===== config.mk =====
export PLATFORM = asap7
export DESIGN_NAME = program_counter
export DESIGN_NICKNAME = d
export VERILOG_FILES = /design/src/rtl/hack_pkg.sv /design/src/rtl/return_stack.sv /design/src/rtl/program_counter.sv
export SDC_FILE = /design/constraint.sdc
export NUM_CORES = 1
export LEC_CHECK = 0
export ABC_AREA = 1
export BUFFER_PORTS_ARGS = -buffer_cell BUFx4_ASAP7_75t_R
export CAP_MARGIN = 0
export CORE_MARGIN = 1
export CORE_UTILIZATION = 49
export CORNER = WC
export CTS_CLUSTER_SIZE = 24
export DETAILED_ROUTE_END_ITERATION = 12
export PLACE_DENSITY = 0.69
export SETUP_SLACK_MARGIN = 30.0
export SYNTH_ARGS = -nofsm -noshare
export SYNTH_HDL_FRONTEND = slang
export SYNTH_SLANG_ARGS = --single-unit

===== constraint.sdc =====
# times in ps, capacitances in fF
create_clock -name clk -period 650 [get_ports clk]
set_input_delay 32.5 -clock clk [delete_from_list [all_inputs] [get_ports clk]]
set_output_delay 32.5 -clock clk [all_outputs]
set_load 10 [all_outputs]

===== src/rtl/hack_pkg.sv =====
// Shared definitions for the program counter: word type and PC command encoding.
package hack_pkg;

  localparam int WORD_W = 16;

  typedef logic [WORD_W-1:0] word_t;

  typedef enum logic [2:0] {
    CMD_HOLD,
    CMD_INC,
    CMD_LOAD,
    CMD_CALL,
    CMD_RET
  } pc_cmd_e;

  // Fixed priority ret > call > load > inc > hold; reset is handled by the flops.
  function automatic pc_cmd_e encode_cmd(input logic ret, input logic call,
                                         input logic load, input logic inc);
    pc_cmd_e cmd;
    if (ret)       cmd = CMD_RET;
    else if (call) cmd = CMD_CALL;
    else if (load) cmd = CMD_LOAD;
    else if (inc)  cmd = CMD_INC;
    else           cmd = CMD_HOLD;
    return cmd;
  endfunction

endpackage


===== src/rtl/return_stack.sv =====
// Shallow LIFO of return addresses; push-when-full and pop-when-empty are no-ops.
module return_stack #(
  parameter int WIDTH = 16,
  parameter int DEPTH = 4
) (
  input  logic             clk,
  input  logic             reset,
  input  logic             push,
  input  logic             pop,
  input  logic [WIDTH-1:0] data_in,
  output logic [WIDTH-1:0] top,
  output logic             full,
  output logic             empty
);

  localparam int PTR_W = $clog2(DEPTH);
  localparam int CNT_W = PTR_W + 1;

  logic [CNT_W-1:0] count_q, count_d;
  logic             full_q, full_d;
  logic             empty_q, empty_d;
  logic [WIDTH-1:0] mem_q [DEPTH];
  logic             push_ok, pop_ok;
  logic [PTR_W-1:0] wr_ptr, top_ptr;

  assign pop_ok  = pop & ~empty_q;
  assign push_ok = push & ~pop & ~full_q;
  assign wr_ptr  = count_q[PTR_W-1:0];
  // When full the low pointer bits wrap to zero, so count-1 still lands on DEPTH-1.
  assign top_ptr = count_q[PTR_W-1:0] - PTR_W'(1);

  always_comb begin
    count_d = count_q;
    if (pop_ok)       count_d = count_q - CNT_W'(1);
    else if (push_ok) count_d = count_q + CNT_W'(1);
    full_d  = (count_d == CNT_W'(DEPTH));
    empty_d = (count_d == '0);
  end

  always_ff @(posedge clk) begin
    if (reset) begin
      count_q <= '0;
      full_q  <= 1'b0;
      empty_q <= 1'b1;
    end else begin
      count_q <= count_d;
      full_q  <= full_d;
      empty_q <= empty_d;
    end
  end

  always_ff @(posedge clk) begin
    if (!reset && push_ok) mem_q[wr_ptr] <= data_in;
  end

  assign top   = mem_q[top_ptr];
  assign full  = full_q;
  assign empty = empty_q;

endmodule


===== src/rtl/program_counter.sv =====
// Program counter with load/inc/hold plus call/ret through a hardware return stack.
module program_counter
  import hack_pkg::*;
#(
  parameter int WIDTH = 16,
  parameter int DEPTH = 4
) (
  input  logic             clk,
  input  logic             reset,
  input  logic [WIDTH-1:0] in,
  input  logic             load,
  input  logic             inc,
  input  logic             call,
  input  logic             ret,
  output logic [WIDTH-1:0] out,
  output logic             stack_full,
  output logic             stack_empty,
  output logic             overflow,
  output logic             underflow
);

  pc_cmd_e          cmd;
  logic [WIDTH-1:0] pc_q, pc_d, pc_plus1;
  logic             ovf_q, ovf_d;
  logic             udf_q, udf_d;
  logic [WIDTH-1:0] stk_top;
  logic             stk_full, stk_empty;

  assign cmd      = encode_cmd(ret, call, load, inc);
  assign pc_plus1 = pc_q + WIDTH'(1);

  return_stack #(
    .WIDTH (WIDTH),
    .DEPTH (DEPTH)
  ) u_return_stack (
    .clk     (clk),
    .reset   (reset),
    .push    (cmd == CMD_CALL),
    .pop     (cmd == CMD_RET),
    .data_in (pc_plus1),
    .top     (stk_top),
    .full    (stk_full),
    .empty   (stk_empty)
  );

  always_comb begin
    pc_d  = pc_q;
    ovf_d = ovf_q;
    udf_d = udf_q;
    case (cmd)
      CMD_RET: begin
        if (stk_empty) udf_d = 1'b1;
        else           pc_d  = stk_top;
      end
      // A call while full still jumps; only the return address is lost.
      CMD_CALL: begin
        pc_d = in;
        if (stk_full) ovf_d = 1'b1;
      end
      CMD_LOAD: pc_d = in;
      CMD_INC:  pc_d = pc_plus1;
      default:  ;
    endcase
  end

  always_ff @(posedge clk) begin
    if (reset) begin
      pc_q  <= '0;
      ovf_q <= 1'b0;
      udf_q <= 1'b0;
    end else begin
      pc_q  <= pc_d;
      ovf_q <= ovf_d;
      udf_q <= udf_d;
    end
  end

  assign out         = pc_q;
  assign stack_full  = stk_full;
  assign stack_empty = stk_empty;
  assign overflow    = ovf_q;
  assign underflow   = udf_q;

endmodule

==> load_flow_metrics.sql, run 1 <==
INSERT INTO impl_metrics (metric_group, metric, value, unit) VALUES
('run_status', 'status', 'finished, final reports clean', ''),
('cts', 'cts_hold_buffers_added', '5', ''),
('yosys', 'synthesis.yosys.warnings', '1', ''),
('yosys', 'synth_nets', '609', ''),
('grt', 'first_global_vias', '4240', ''),
('critical_path', 'cpMostUsedCell', 'NOR2x1_ASAP7_75t_R', ''),
('grt', 'groute.usage.overall', '8.21', '%'),
('cts', 'skew_pair_late_insertion_delay', '94', 'ps'),
('critical_path', 'worst_setup_path_start_kind', 'flip-flop', ''),
('die', 'std_cell_rows', '44', ''),
('cts', 'cts_resized', '0', ''),
('cells_and_area', 'layout.cell_area.non_filler', '77.7', 'um2'),
('timing', 'setup_violations', '0', ''),
('timing', 'hold-worst-slack', '2.88', 'ps'),
('cts', 'tritoncts.num_buffers', '9', ''),
('drt', 'wl_per_cell', '1.76', 'um'),
('critical_path', 'critPathArrivalTime', '551', 'ps'),
('hold_path', 'timing.hold.worst.class', 'in2reg', ''),
('placed_design', 'dp_cells', '691', ''),
('timing', 'rsz0062_at_grt', 'false', ''),
('timing', 'max-slew-margin-rel', '37.1', '%'),
('yosys', 'synth-seq-cells', '87', ''),
('drt', 'drt_drc_violations_left', '0', ''),
('critical_path', 'critPathKind', 'reg2reg', ''),
('yosys', 'synth_area_per_cell', '0.120', 'um2'),
('power_and_ir_drop', 'p_leak', '855', 'nW'),
('critical_path', 'end_kind', 'flip-flop', ''),
('placed_design', 'buffer_ports.inserted', '41', ''),
('yosys', 'netlist_area', '70.3', 'um2'),
('grt', 'grt_pass1_wl', '2.03', 'mm'),
('yosys', 'synth_cells', '587', ''),
('timing', 'final.setup_skew', '6.35', 'ps'),
('cells_and_area', 'area.growth.synth_to_final', '10.6', '%'),
('critical_path', 'cp.required', '737', 'ps'),
('placed_design', 'detailed_place.area', '74.8', 'um2'),
('placed_design', 'hpwlAfterDp', '990', 'um'),
('die', 'design.core.area', '142', 'um2'),
('die', 'initial_core_util', '49.6', '%'),
('die', 'die_height', '14.0', 'um'),
('cts', 'cts-root-buf', 'BUFx4_ASAP7_75t_R', ''),
('yosys', 'synth.lib_cells_used.distinct', '25', ''),
('timing', 'period_share', '71.3', '%'),
('die', 'fp.dieArea', '195', 'um2'),
('drt', 'drt_pre_antenna_iters', '3', ''),
('cts', 'cts_num_sinks', '87', ''),
('cells_and_area', 'drive_above_1_share', '16.0', '%'),
('cts', 'clock_tree.htree_level_count', '3', ''),
('cts', 'clock_tree.buffer_depth', '2', ''),
('power_and_ir_drop', 'ir_worst_vdd', '1.84', 'mV'),
('timing', 'hold_viol', '0', ''),
('cells_and_area', 'layout.nets', '643', ''),
('critical_path', 'max_stage_delay', '134', 'ps'),
('critical_path', 'critical_path_cell_with_the_highest_stage_delay', 'DFFHQNx1_ASAP7_75t_R', ''),
('die', 'die_x_extent', '14.0', 'um'),
('die', 'top_level_ports', '42', ''),
('drt', 'detailroute.wirelength.m3', '569', 'um'),
('cts', 'clock_tree_from_tritoncts', 'done', ''),
('drt', 'wirelength', '1.26', 'mm'),
('cells_and_area', 'finished_layout_cells', '714', ''),
('timing', 'maxSlewViolCount', '0', ''),
('placed_design', 'place_congestion', '0.549', ''),
('flow_run', 'drv_cap', '0', ''),
('grt', 'pin_count_of_the_biggest_net_entering_global_routing', '26', ''),
('drt', 'vias_per_cell', '6.55', ''),
('timing', 'sum_of_negative_setup_slack', '0', 'ps'),
('timing', 'post-route-min-period', '464', 'ps'),
('critical_path', 'ordered_list_of_cells_on_the_worst_path', 'NOR2x2 > NAND2x1 > NOR2x1 > NAND2x1 > NOR2x1 > NOR2x1 > AOI21x1', ''),
('cts', 'cts_clk_pin_slew_worst_paths', '40', 'ps'),
('grt', 'grt_overflow', '0', ''),
('yosys', 'synth_sequential_area_ratio', '36.1', '%'),
('drt', 'routed-wl-m4', '93', 'um'),
('timing', 'clock.fmax', '2160', 'MHz'),
('timing', 'max_slew.worst_pin.slew', '201', 'ps'),
('cts', 'cts.repair_timing.setup_buffer_count', '0', ''),
('drt', 'detailroute.via_count', '4680', ''),
('drt', 'detailed_routing_wirelength_on_m2', '567', 'um'),
('critical_path', 'path_max_fanout', '9', ''),
('drt', 'first_iter_violations', '121', ''),
('cells_and_area', 'insertedDiodeCount', '0', ''),
('drt', 'ant_nets', '0', ''),
('power_and_ir_drop', 'p_per_area', '7620', 'nW/um2');
[where the power goes]
part | leakage [nW] | switching [mW] | internal, mW | total, mW
Combinational | 554 | 0.148 | 0.0962 | 0.244
Clock | 46.2 | 0.0423 | 0.0558 | 0.0982
Sequential | 255 | 0.0295 | 0.220 | 0.250
[final cells by class]
cell class | count | area, um2
clock buffer | 14 | 2.27
clock inverter | 2 | 0.146
fill | 763 | 64.1
inverter | 119 | 5.29
multi-input combinational | 351 | 37.0
sequential | 87 | 25.4
tap | 88 | 2.57
timing repair buffer | 53 | 5.06
[worst paths after layout]
| path | slack [ps] | cells past startpoint | start | end |
|---|---|---|---|---|
| max | 186 | 7 | out[0]$_SDFFE_PP0P_ | u_return_stack.mem_q[2][12]$_DFFE_PP_ |
| min | 3 | 5 | in[4] | out[4]$_SDFFE_PP0P_ |
| max reg2reg | 186 | 7 | out[0]$_SDFFE_PP0P_ | u_return_stack.mem_q[2][12]$_DFFE_PP_ |
| min reg2reg | 97 | 2 | u_return_stack.mem_q[3][4]$_DFFE_PP_ | u_return_stack.mem_q[3][4]$_DFFE_PP_ |
[layout by cell type, fill, tap and decap left out, drive strengths merged]
cell    Yosys  routed
AND2       12      12
AND3       14      14
AO21       52      52
AO22       10      10
AOI21      62      62
AOI211      1       1
AOI22      24      24
BUF        30      67
DFFHQN     87      87
INV       119     121
NAND2      29      29
NAND3       9       9
NOR2       95      95
OA21        4       4
OAI21      26      26
OR2         1       1
OR3         1       1
XOR2       11      11
[sequential cells by signal, summed over array words and instances, names as in the netlist]
| name | flops |
|---|---|
| out | 16 |
| overflow | 1 |
| u_return_stack.count_q | 3 |
| u_return_stack.empty | 1 |
| u_return_stack.full | 1 |
| u_return_stack.mem_q | 64 |
| underflow | 1 |
[synthesized netlist by cell type]
cell                  instances  area share (%)
OR2x2_ASAP7_75t_R             1            0.12
AND2x4_ASAP7_75t_R            4            0.83
OAI21x1_ASAP7_75t_R          26             4.3
AOI22x1_ASAP7_75t_R          24             5.0
NAND3x1_ASAP7_75t_R           9             2.1
BUFx2_ASAP7_75t_R            20             2.1
AO21x1_ASAP7_75t_R           52             6.5
AOI21x1_ASAP7_75t_R          62              10
AND3x1_ASAP7_75t_R           14             1.7
NOR2x1_ASAP7_75t_R           94              12
INVx1_ASAP7_75t_R           117             7.3
BUFx3_ASAP7_75t_R             7            0.87
OA21x2_ASAP7_75t_R            4            0.58
AOI211x1_ASAP7_75t_R          1            0.25
BUFx12f_ASAP7_75t_R           1            0.37
INVx3_ASAP7_75t_R             1            0.10
DFFHQNx1_ASAP7_75t_R         87              36
BUFx6f_ASAP7_75t_R            2            0.41
AND2x2_ASAP7_75t_R            8             1.0
XOR2x2_ASAP7_75t_R           11             2.5
NAND2x1_ASAP7_75t_R          29             3.6
NOR2x2_ASAP7_75t_R            1            0.21
OR3x1_ASAP7_75t_R             1            0.12
AO22x1_ASAP7_75t_R           10             1.9
INVx5_ASAP7_75t_R             1            0.15
[metrics by stage]
step	setup slack (ps)	util (%)	power (mW)
floorplan	223	-	0.467
global placement	167	52.7	0.496
detailed placement	161	52.7	0.500
CTS	192	54.7	0.594
global route	169	54.8	0.614
finish	186	54.8	0.592
[cell families after synthesis]
| kind of cell | Yosys count | share of synthesized area (%) |
|---|---|---|
| compound gates | 179 | 28.7 |
| xor+xnor | 11 | 2.51 |
| buf+inv | 149 | 11.3 |
| flops | 87 | 36.1 |
| simple gates | 161 | 21.4 |
[worst max-delay path: cells and delay by family, from the launching register on]
family	cells	cell delay, ps
flops	1	134
simple gates	6	292
compound gates	1	25
[metal layers]
layer | global-route usage, % | vias up | part of all wire [%]
M7 | 0 | - | 0
M6 | 0 | 0 | 0
M5 | 2.56 | 0 | 2.4
M4 | 1.74 | 35 | 7.4
M3 | 14.8 | 220 | 45
M2 | 20.9 | 2504 | 45
M1 | - | 1921 | -
(Power assumes the default switching activity.)
==> run 2: changes to the inputs <==
==> constraint.sdc (replaced) <==
# times in ps, capacitances in fF
create_clock -name clk -period 450 [get_ports clk]
set_input_delay 22.5 -clock clk [delete_from_list [all_inputs] [get_ports clk]]
set_output_delay 22.5 -clock clk [all_outputs]
set_load 10 [all_outputs]
==> run 2 against run 1 <==
Clock power up 21%. Setup slack worse by 140 ps. Clock skew up 0.25 ps. Design area up 2.3%. Critical path type unchanged. Highest routed layer unchanged.
==> load_flow_metrics.sql, run 2 (same netlist as run 1, synthesis figures left out) <==
INSERT INTO impl_metrics (metric_group, metric, value, unit) VALUES
('run_status', 'status', 'finished, final reports clean', ''),
('grt', 'grt_overflow', '0', ''),
('cts', 'cts-root-buf', 'BUFx4_ASAP7_75t_R', ''),
('critical_path', 'critPathKind', 'reg2reg', ''),
('cts', 'clock_tree_from_tritoncts', 'done', ''),
('critical_path', 'path_delay_family', 'simple AND/OR/NAND/NOR gates', ''),
('timing', 'setup_violations', '0', ''),
('drt', 'ant_nets', '0', ''),
('power_and_ir_drop', 'ir_worst_vdd', '2.47', 'mV'),
('power_and_ir_drop', 'internal_power', '520', 'uW'),
('drt', 'vias_per_cell', '6.45', ''),
('cts', 'tritoncts.num_buffers', '9', ''),
('drt', 'first_iter_violations', '121', ''),
('hold_path', 'number_of_cells_on_the_worst_hold_path', '4', ''),
('critical_path', 'end_kind', 'flip-flop', ''),
('timing', 'rsz0062_at_grt', 'false', ''),
('timing', 'max-slew-margin-rel', '36.8', '%'),
('placed_design', 'hpwlAfterDp', '997', 'um'),
('die', 'die_x_extent', '14.0', 'um'),
('critical_path', 'worst_r2r_path_depth', '7', ''),
('drt', 'drt_drc_violations_left', '0', ''),
('power_and_ir_drop', 'p_leak', '889', 'nW'),
('critical_path', 'max_stage_delay', '106', 'ps'),
('cells_and_area', 'area.growth.synth_to_final', '13.1', '%'),
('cells_and_area', 'commonest_cells_after_routing_fill_and_taps_aside', 'INVx1_ASAP7_75t_R, NOR2x1_ASAP7_75t_R, DFFHQNx1_ASAP7_75t_R, AOI21x1_ASAP7_75t_R, AO21x1_ASAP7_75t_R', ''),
('cells_and_area', 'insertedDiodeCount', '0', ''),
('placed_design', 'buffer_ports.inserted', '41', ''),
('critical_path', 'critPathArrivalTime', '493', 'ps'),
('timing', 'post-route-min-period', '401', 'ps'),
('die', 'initial_core_util', '49.6', '%'),
('timing', 'maxSlewViolCount', '0', ''),
('critical_path', 'timing.critical_path.buf_inv', '0', ''),
('timing', 'final.setup_skew', '6.61', 'ps'),
('power_and_ir_drop', 'netSwitchingFraction', '37.9', '%'),
('die', 'die_height', '14.0', 'um'),
('power_and_ir_drop', 'share_clk_of_total_power', '14.2', '%'),
('timing', 'max_slew.worst_pin.slew', '202', 'ps'),
('cells_and_area', 'max_ffs_per_register', '64', ''),
('cts', 'clock_tree.htree_level_count', '3', ''),
('die', 'std_cell_rows', '44', ''),
('power_and_ir_drop', 'p_per_area', '10600', 'nW/um2'),
('cts', 'cts_clk_pin_slew_worst_paths', '41', 'ps'),
('die', 'fp.dieArea', '195', 'um2'),
('critical_path', 'path_max_fanout', '6', ''),
('die', 'design.core.area', '142', 'um2'),
('timing', 'clock.fmax', '2490', 'MHz'),
('cts', 'skew_pair_late_insertion_delay', '96', 'ps'),
('power_and_ir_drop', 'share_comb_of_total_power', '43.0', '%'),
('timing', 'hold_viol', '0', ''),
('critical_path', 'worst_setup_path_start_kind', 'flip-flop', ''),
('cells_and_area', 'drive_above_1_share', '19.9', '%'),
('cts', 'clock_tree.buffer_depth', '2', ''),
('critical_path', 'cpMostUsedCell', 'NOR2x1_ASAP7_75t_R', ''),
('critical_path', 'ordered_list_of_cells_on_the_worst_path', 'NOR2x2 > NAND2x1 > NOR2x1 > NAND2x1 > NOR2x1 > NOR2x1 > AOI21x1', ''),
('cts', 'cts_num_sinks', '87', ''),
('critical_path', 'worst-path-stages', '7', ''),
('drt', 'wirelength', '1.30', 'mm'),
('power_and_ir_drop', 'seqPwrFrac', '42.8', '%'),
('timing', 'period_share', '89.2', '%'),
('critical_path', 'critical_path_cell_with_the_highest_stage_delay', 'DFFHQNx1_ASAP7_75t_R', ''),
('placed_design', 'place_congestion', '0.556', ''),
('cells_and_area', 'final_core_util', '56.1', '%'),
('power_and_ir_drop', 'sw_power', '318', 'uW'),
('die', 'top_level_ports', '42', ''),
('grt', 'pin_count_of_the_biggest_net_entering_global_routing', '26', ''),
('cells_and_area', 'layout.nets', '671', ''),
('hold_path', 'timing.hold.worst.class', 'in2reg', ''),
('critical_path', 'cp.required', '542', 'ps'),
('drt', 'detailroute.via_count', '4788', ''),
('flow_run', 'drv_cap', '0', ''),
('timing', 'sum_of_negative_setup_slack', '0', 'ps'),
('drt', 'wl_per_cell', '1.76', 'um'),
('grt', 'grt_pass1_wl', '2.16', 'mm'),
('grt', 'groute.usage.overall', '8.72', '%'),
('drt', 'drt_pre_antenna_iters', '4', ''),
('cells_and_area', 'layout.cells.most_common', 'INVx1_ASAP7_75t_R', ''),
('grt', 'first_global_vias', '4621', ''),
('cells_and_area', 'regMostFlops', 'u_return_stack.mem_q', '');
-- run 2: cell count changes in the layout (fill, tap and decap cells not counted) --
cell	delta
INVx2_ASAP7_75t_R	+1
BUFx3_ASAP7_75t_R	+3
BUFx2_ASAP7_75t_R	+22
INVx1_ASAP7_75t_R	-1
BUFx24_ASAP7_75t_R	-1
BUFx10_ASAP7_75t_R	-1
INVx3_ASAP7_75t_R	+2
BUFx6f_ASAP7_75t_R	+2
BUFx5_ASAP7_75t_R	+1
DFFHQNx1_ASAP7_75t_R	-1
DFFHQNx2_ASAP7_75t_R	+1
-- run 2: what timing repair did --
action / in CTS / in global routing
endpoints found under the hold margin: 18 / 2
resized for setup: 0 / 1
endpoints found under the setup margin: 0 / 10
hold buffers: 21 / 2
setup buffers: 0 / 3
-- run 2: power by group through the flow --
stage / Sequential [mW] / Combinational [mW] / Clock [mW]
2_1_floorplan: 0.360 / 0.315 / 0
3_3_place_gp: 0.368 / 0.351 / 0
3_5_place_dp: 0.369 / 0.355 / 0
4_1_cts: 0.360 / 0.360 / 0.120
5_1_grt: 0.364 / 0.381 / 0.126
6_report: 0.359 / 0.361 / 0.119
-- run 2: per-layer routing --
metal	wire (um)	track usage, %	vias up
M1	-	-	1977
M2	546	20.3	2578
M3	615	16.8	196
M4	108	2.41	37
M5	34	3.03	0
M6	0	0	0
M7	0	0	-
-- run 2: area by class of cell --
type / instances / area (um2)
clock buffer: 12 / 1.63
clock inverter: 4 / 0.292
fill: 779 / 62.3
inverter: 119 / 5.31
multi-input combinational: 351 / 37.0
sequential: 87 / 25.4
tap: 88 / 2.57
timing repair buffer: 81 / 7.33
-- run 2: final timing paths --
| check | from | to | slack [ps] |
|---|---|---|---|
| worst min-delay path | ret | out[1]$_SDFFE_PP0P_ | 11 |
| worst max register to register | out[1]$_SDFFE_PP0P_ | u_return_stack.mem_q[2][15]$_DFFE_PP_ | 49 |
| worst max-delay path | out[1]$_SDFFE_PP0P_ | u_return_stack.mem_q[2][15]$_DFFE_PP_ | 49 |
| worst min register to register | u_return_stack.mem_q[2][1]$_DFFE_PP_ | u_return_stack.mem_q[2][1]$_DFFE_PP_ | 97 |
-- run 2: worst register-to-register path, stage by stage, from the launching register on --
cell and delay (ps):
DFFHQNx1_ASAP7_75t_R 106, NOR2x2_ASAP7_75t_R 44, NAND2x1_ASAP7_75t_R 45, NOR2x1_ASAP7_75t_R 46, NAND2x1_ASAP7_75t_R 50, NOR2x1_ASAP7_75t_R 36, NOR2x1_ASAP7_75t_R 46, AOI21x1_ASAP7_75t_R 24
-- run 2: metrics by stage --
step	instance area (um2)	hold WS (ps)	worst slack (ps)	instances	power (mW)
after CTS	79.1	0.360	36.4	737	0.841
after detailed placement	75.7	77.7	35.4	700	0.724
after global placement	75.7	76.4	41.5	700	0.718
after global routing	79.5	5.95	30.4	742	0.871
after floorplan	70.3	34.5	61.2	587	0.675
final	79.5	11.5	48.7	742	0.839
==> run 3: changes to the inputs <==
--- a/config.mk
+++ b/config.mk
@@ -5,7 +5,6 @@
 export SDC_FILE = /design/constraint.sdc
 export NUM_CORES = 1
 export LEC_CHECK = 0
-export ABC_AREA = 1
 export BUFFER_PORTS_ARGS = -buffer_cell BUFx4_ASAP7_75t_R
 export CAP_MARGIN = 0
 export CORE_MARGIN = 1
@@ -14,6 +13,7 @@
 export CTS_CLUSTER_SIZE = 24
 export DETAILED_ROUTE_END_ITERATION = 12
 export PLACE_DENSITY = 0.69
+export RECOVER_POWER = 25
 export SETUP_SLACK_MARGIN = 30.0
 export SYNTH_ARGS = -nofsm -noshare
 export SYNTH_HDL_FRONTEND = slang
==> run 3 against run 2 <==
Sequential power is 4% higher. Area after synthesis is 7.2% lower. Global-route usage is 0.43 points lower. Critical path type unchanged. Synthesized cell count is 14% lower. Design area is 6.2% lower. Combinational power is 3% higher. Critical path depth is 1 lower. Worst hold slack worse by 8.0 ps. Register-to-register slack worse by 29 ps. Critical endpoint is now out[9]$_SDFFE_PP0P_. Via count is 4.7% lower.
==> load_flow_metrics.sql, run 3 <==
INSERT INTO impl_metrics (metric_group, metric, value, unit) VALUES
('cells_and_area', 'fillCellCount', '691', ''),
('critical_path', 'critPathArrivalTime', '505', 'ps'),
('timing', 'hold_viol', '0', ''),
('timing', 'maxSlewViolCount', '0', ''),
('timing', 'rsz0062_at_grt', 'true', ''),
('yosys', 'yosys.cell_count.top_type', 'DFFHQNx1_ASAP7_75t_R', ''),
('yosys', 'synthDominantAreaCellType', 'DFFHQNx1_ASAP7_75t_R', ''),
('yosys', 'yosys.area.top_type_share', '38.9', '%'),
('yosys', 'synth_area_leaders', 'DFFHQNx1_ASAP7_75t_R, OA21x2_ASAP7_75t_R, NAND2x1_ASAP7_75t_R, AO21x1_ASAP7_75t_R, XNOR2x2_ASAP7_75t_R', ''),
('power_and_ir_drop', 'p_per_area', '11700', 'nW/um2'),
('drt', 'vias_per_cell', '6.93', ''),
('cells_and_area', 'area_of_the_multi_input_gates', '34.8', 'um2'),
('cts', 'skew_pair_late_insertion_delay', '94', 'ps'),
('timing', 'final.setup_skew', '6.72', 'ps'),
('hold_path', 'worstHoldStart', 'ret', ''),
('drt', 'first_iter_violations', '107', ''),
('die', 'top_level_ports', '42', ''),
('cells_and_area', 'layout.nets', '592', ''),
('cts', 'cts_num_sinks', '87', ''),
('cts', 'tritoncts.num_buffers', '9', ''),
('drt', 'ant_nets', '0', ''),
('timing', 'max-slew-margin-rel', '54.9', '%'),
('drt', 'detailroute.via_count', '4565', ''),
('placed_design', 'hpwlAfterDp', '855', 'um'),
('critical_path', 'end_kind', 'flip-flop', ''),
('die', 'std_cell_rows', '42', ''),
('critical_path', 'critPathKind', 'reg2reg', ''),
('cells_and_area', 'regMostFlops', 'u_return_stack.mem_q', ''),
('drt', 'drt_pre_antenna_iters', '4', ''),
('drt', 'detailed_routing_wirelength_on_m2', '532', 'um'),
('yosys', 'synth-seq-cells', '87', ''),
('drt', 'wl_per_cell', '1.83', 'um'),
('cells_and_area', 'max_ffs_per_register', '64', ''),
('cts', 'cts-root-buf', 'BUFx4_ASAP7_75t_R', ''),
('yosys', 'asyncSetResetFlopFracSynth', '0', '%'),
('critical_path', 'cp.required', '525', 'ps'),
('die', 'die_x_extent', '13.5', 'um'),
('grt', 'first_global_vias', '4010', ''),
('die', 'initial_core_util', '50.0', '%'),
('drt', 'wirelength', '1.21', 'mm'),
('hold_path', 'number_of_cells_on_the_worst_hold_path', '3', ''),
('cells_and_area', 'commonest_cells_after_routing_fill_and_taps_aside', 'NAND2x1_ASAP7_75t_R, DFFHQNx1_ASAP7_75t_R, OA21x2_ASAP7_75t_R, BUFx2_ASAP7_75t_R, INVx1_ASAP7_75t_R', ''),
('drt', 'drt_drc_violations_left', '0', ''),
('yosys', 'synth_area_per_cell', '0.129', 'um2'),
('critical_path', 'reg2reg_launch_point', 'out[4]$_SDFFE_PP0P_', ''),
('yosys', 'synth_nets', '529', ''),
('cells_and_area', 'insertedDiodeCount', '0', ''),
('cts', 'clock_tree.htree_level_count', '3', ''),
('timing', 'post-route-min-period', '430', 'ps'),
('timing', 'sum_of_negative_setup_slack', '0', 'ps'),
('timing', 'period_share', '95.6', '%'),
('yosys', 'ys_top_cells_by_count', 'DFFHQNx1_ASAP7_75t_R, NAND2x1_ASAP7_75t_R, OA21x2_ASAP7_75t_R', ''),
('cells_and_area', 'seq_area', '25.4', 'um2'),
('yosys', 'synth_flop_cell', 'DFFHQNx1_ASAP7_75t_R', ''),
('yosys', 'synth_sequential_area_ratio', '38.9', '%'),
('yosys', 'synthesis.yosys.warnings', '1', ''),
('cells_and_area', 'drive_above_1_share', '43.7', '%'),
('drt', 'detailroute.wirelength.m3', '523', 'um'),
('grt', 'grt_pass1_wl', '1.93', 'mm'),
('die', 'design.core.area', '130', 'um2'),
('die', 'fp.dieArea', '183', 'um2'),
('timing', 'post-route-worst-setup-slack', '19.7', 'ps'),
('yosys', 'synth.lib_cells_used.distinct', '34', ''),
('hold_path', 'timing.hold.worst.class', 'in2reg', ''),
('drt', 'routed-wl-m4', '122', 'um'),
('flow_run', 'drv_cap', '0', ''),
('grt', 'grt_overflow', '0', ''),
('cells_and_area', 'area.growth.synth_to_final', '14.4', '%'),
('critical_path', 'worst_setup_path_start_kind', 'flip-flop', ''),
('yosys', 'netlist_area', '65.2', 'um2'),
('grt', 'pin_count_of_the_biggest_net_entering_global_routing', '24', ''),
('cts', 'cts_clk_pin_slew_worst_paths', '39', 'ps'),
('timing', 'max_slew.worst_pin.slew', '144', 'ps'),
('placed_design', 'place_congestion', '0.538', ''),
('power_and_ir_drop', 'p_leak', '872', 'nW'),
('run_status', 'status', 'finished, final reports clean', ''),
('timing', 'clock.fmax', '2320', 'MHz'),
('die', 'die_height', '13.5', 'um'),
('critical_path', 'path_max_fanout', '6', ''),
('critical_path', 'worst_r2r_path_depth', '6', ''),
('critical_path', 'critical_path.startpoint', 'out[4]$_SDFFE_PP0P_', ''),
('cts', 'clock_tree.buffer_depth', '2', ''),
('cts', 'clock_tree_from_tritoncts', 'done', ''),
('power_and_ir_drop', 'ir_worst_vdd', '3.82', 'mV'),
('yosys', 'synth_cells', '507', ''),
('placed_design', 'pre_cts_slack', '11.5', 'ps'),
('placed_design', 'buffer_ports.inserted', '41', ''),
('grt', 'groute.usage.overall', '8.29', '%'),
('timing', 'setup_violations', '0', '');
run 3: worst paths after layout:
kind                                         endpoint  slack (ps)
worst max-delay path              out[9]$_SDFFE_PP0P_          20
worst min register to register  overflow$_SDFFE_PP0P_          79
worst min-delay path            overflow$_SDFFE_PP0P_           3
worst max register to register    out[9]$_SDFFE_PP0P_          20
run 3: logic make-up (layout without fill, tap and decap cells):
kind of cell / after synthesis / in the layout / share of synthesized area, %
compound gates: 174 / 174 / 29.2
xor+xnor: 15 / 15 / 3.69
buf+inv: 83 / 151 / 7.85
flops: 87 / 87 / 38.9
simple gates: 148 / 148 / 20.3
run 3: power breakdown:
| part | internal [mW] | total [mW] | switching (mW) |
|---|---|---|---|
| Clock | 0.0697 | 0.129 | 0.0588 |
| Combinational | 0.204 | 0.373 | 0.169 |
| Sequential | 0.316 | 0.374 | 0.0572 |
run 3: repair_timing:
action / 4_1_cts / 5_1_grt
hold endpoints to repair: 5 / 5
setup buffers: 3 / 6
resized for setup: 3 / 5
endpoints found under the setup margin: 16 / 40
pin swaps: 7 / 9
hold buffers: 1 / 5
run 3: through the flow:
step           utilization, %  hold WS (ps)  total power [mW]  instance area, um2  std cells
2_1_floorplan               -          61.1             0.700                65.5        507
3_3_place_gp             54.8          78.7             0.748                71.4        628
3_5_place_dp             54.8          79.3             0.752                71.4        628
4_1_cts                  56.8         0.615             0.878                74.0        648
5_1_grt                  57.2         0.845             0.907                74.6        659
6_report                 57.2          3.47             0.875                74.6        659
run 3: layout make-up:
type                            instances  area share [%]
Tap cell                               84            3.28
Clock buffer                           16            2.87
Sequential cell                        87            34.0
Multi-Input combinational cell        337            46.6
Inverter                               45            2.68
Timing Repair Buffer                   90            10.5
run 3: layer usage:
metal / vias up / share of wire [%] / global-route usage, %
M6: 0 / 0 / 0
M4: 27 / 10 / 2.08
M2: 2475 / 44 / 21.9
M3: 222 / 43 / 14.4
M1: 1841 / - / -
M7: - / 0 / 0
M5: 0 / 2.4 / 2.40
run 3: critical path, cell delays in order, from the launching register on:
cell and delay, ps:
DFFHQNx1_ASAP7_75t_R 86, OR5x1_ASAP7_75t_R 86, BUFx3_ASAP7_75t_R 42, OR5x2_ASAP7_75t_R 85
XNOR2x2_ASAP7_75t_R 51, AND3x1_ASAP7_75t_R 36, AO21x1_ASAP7_75t_R 25
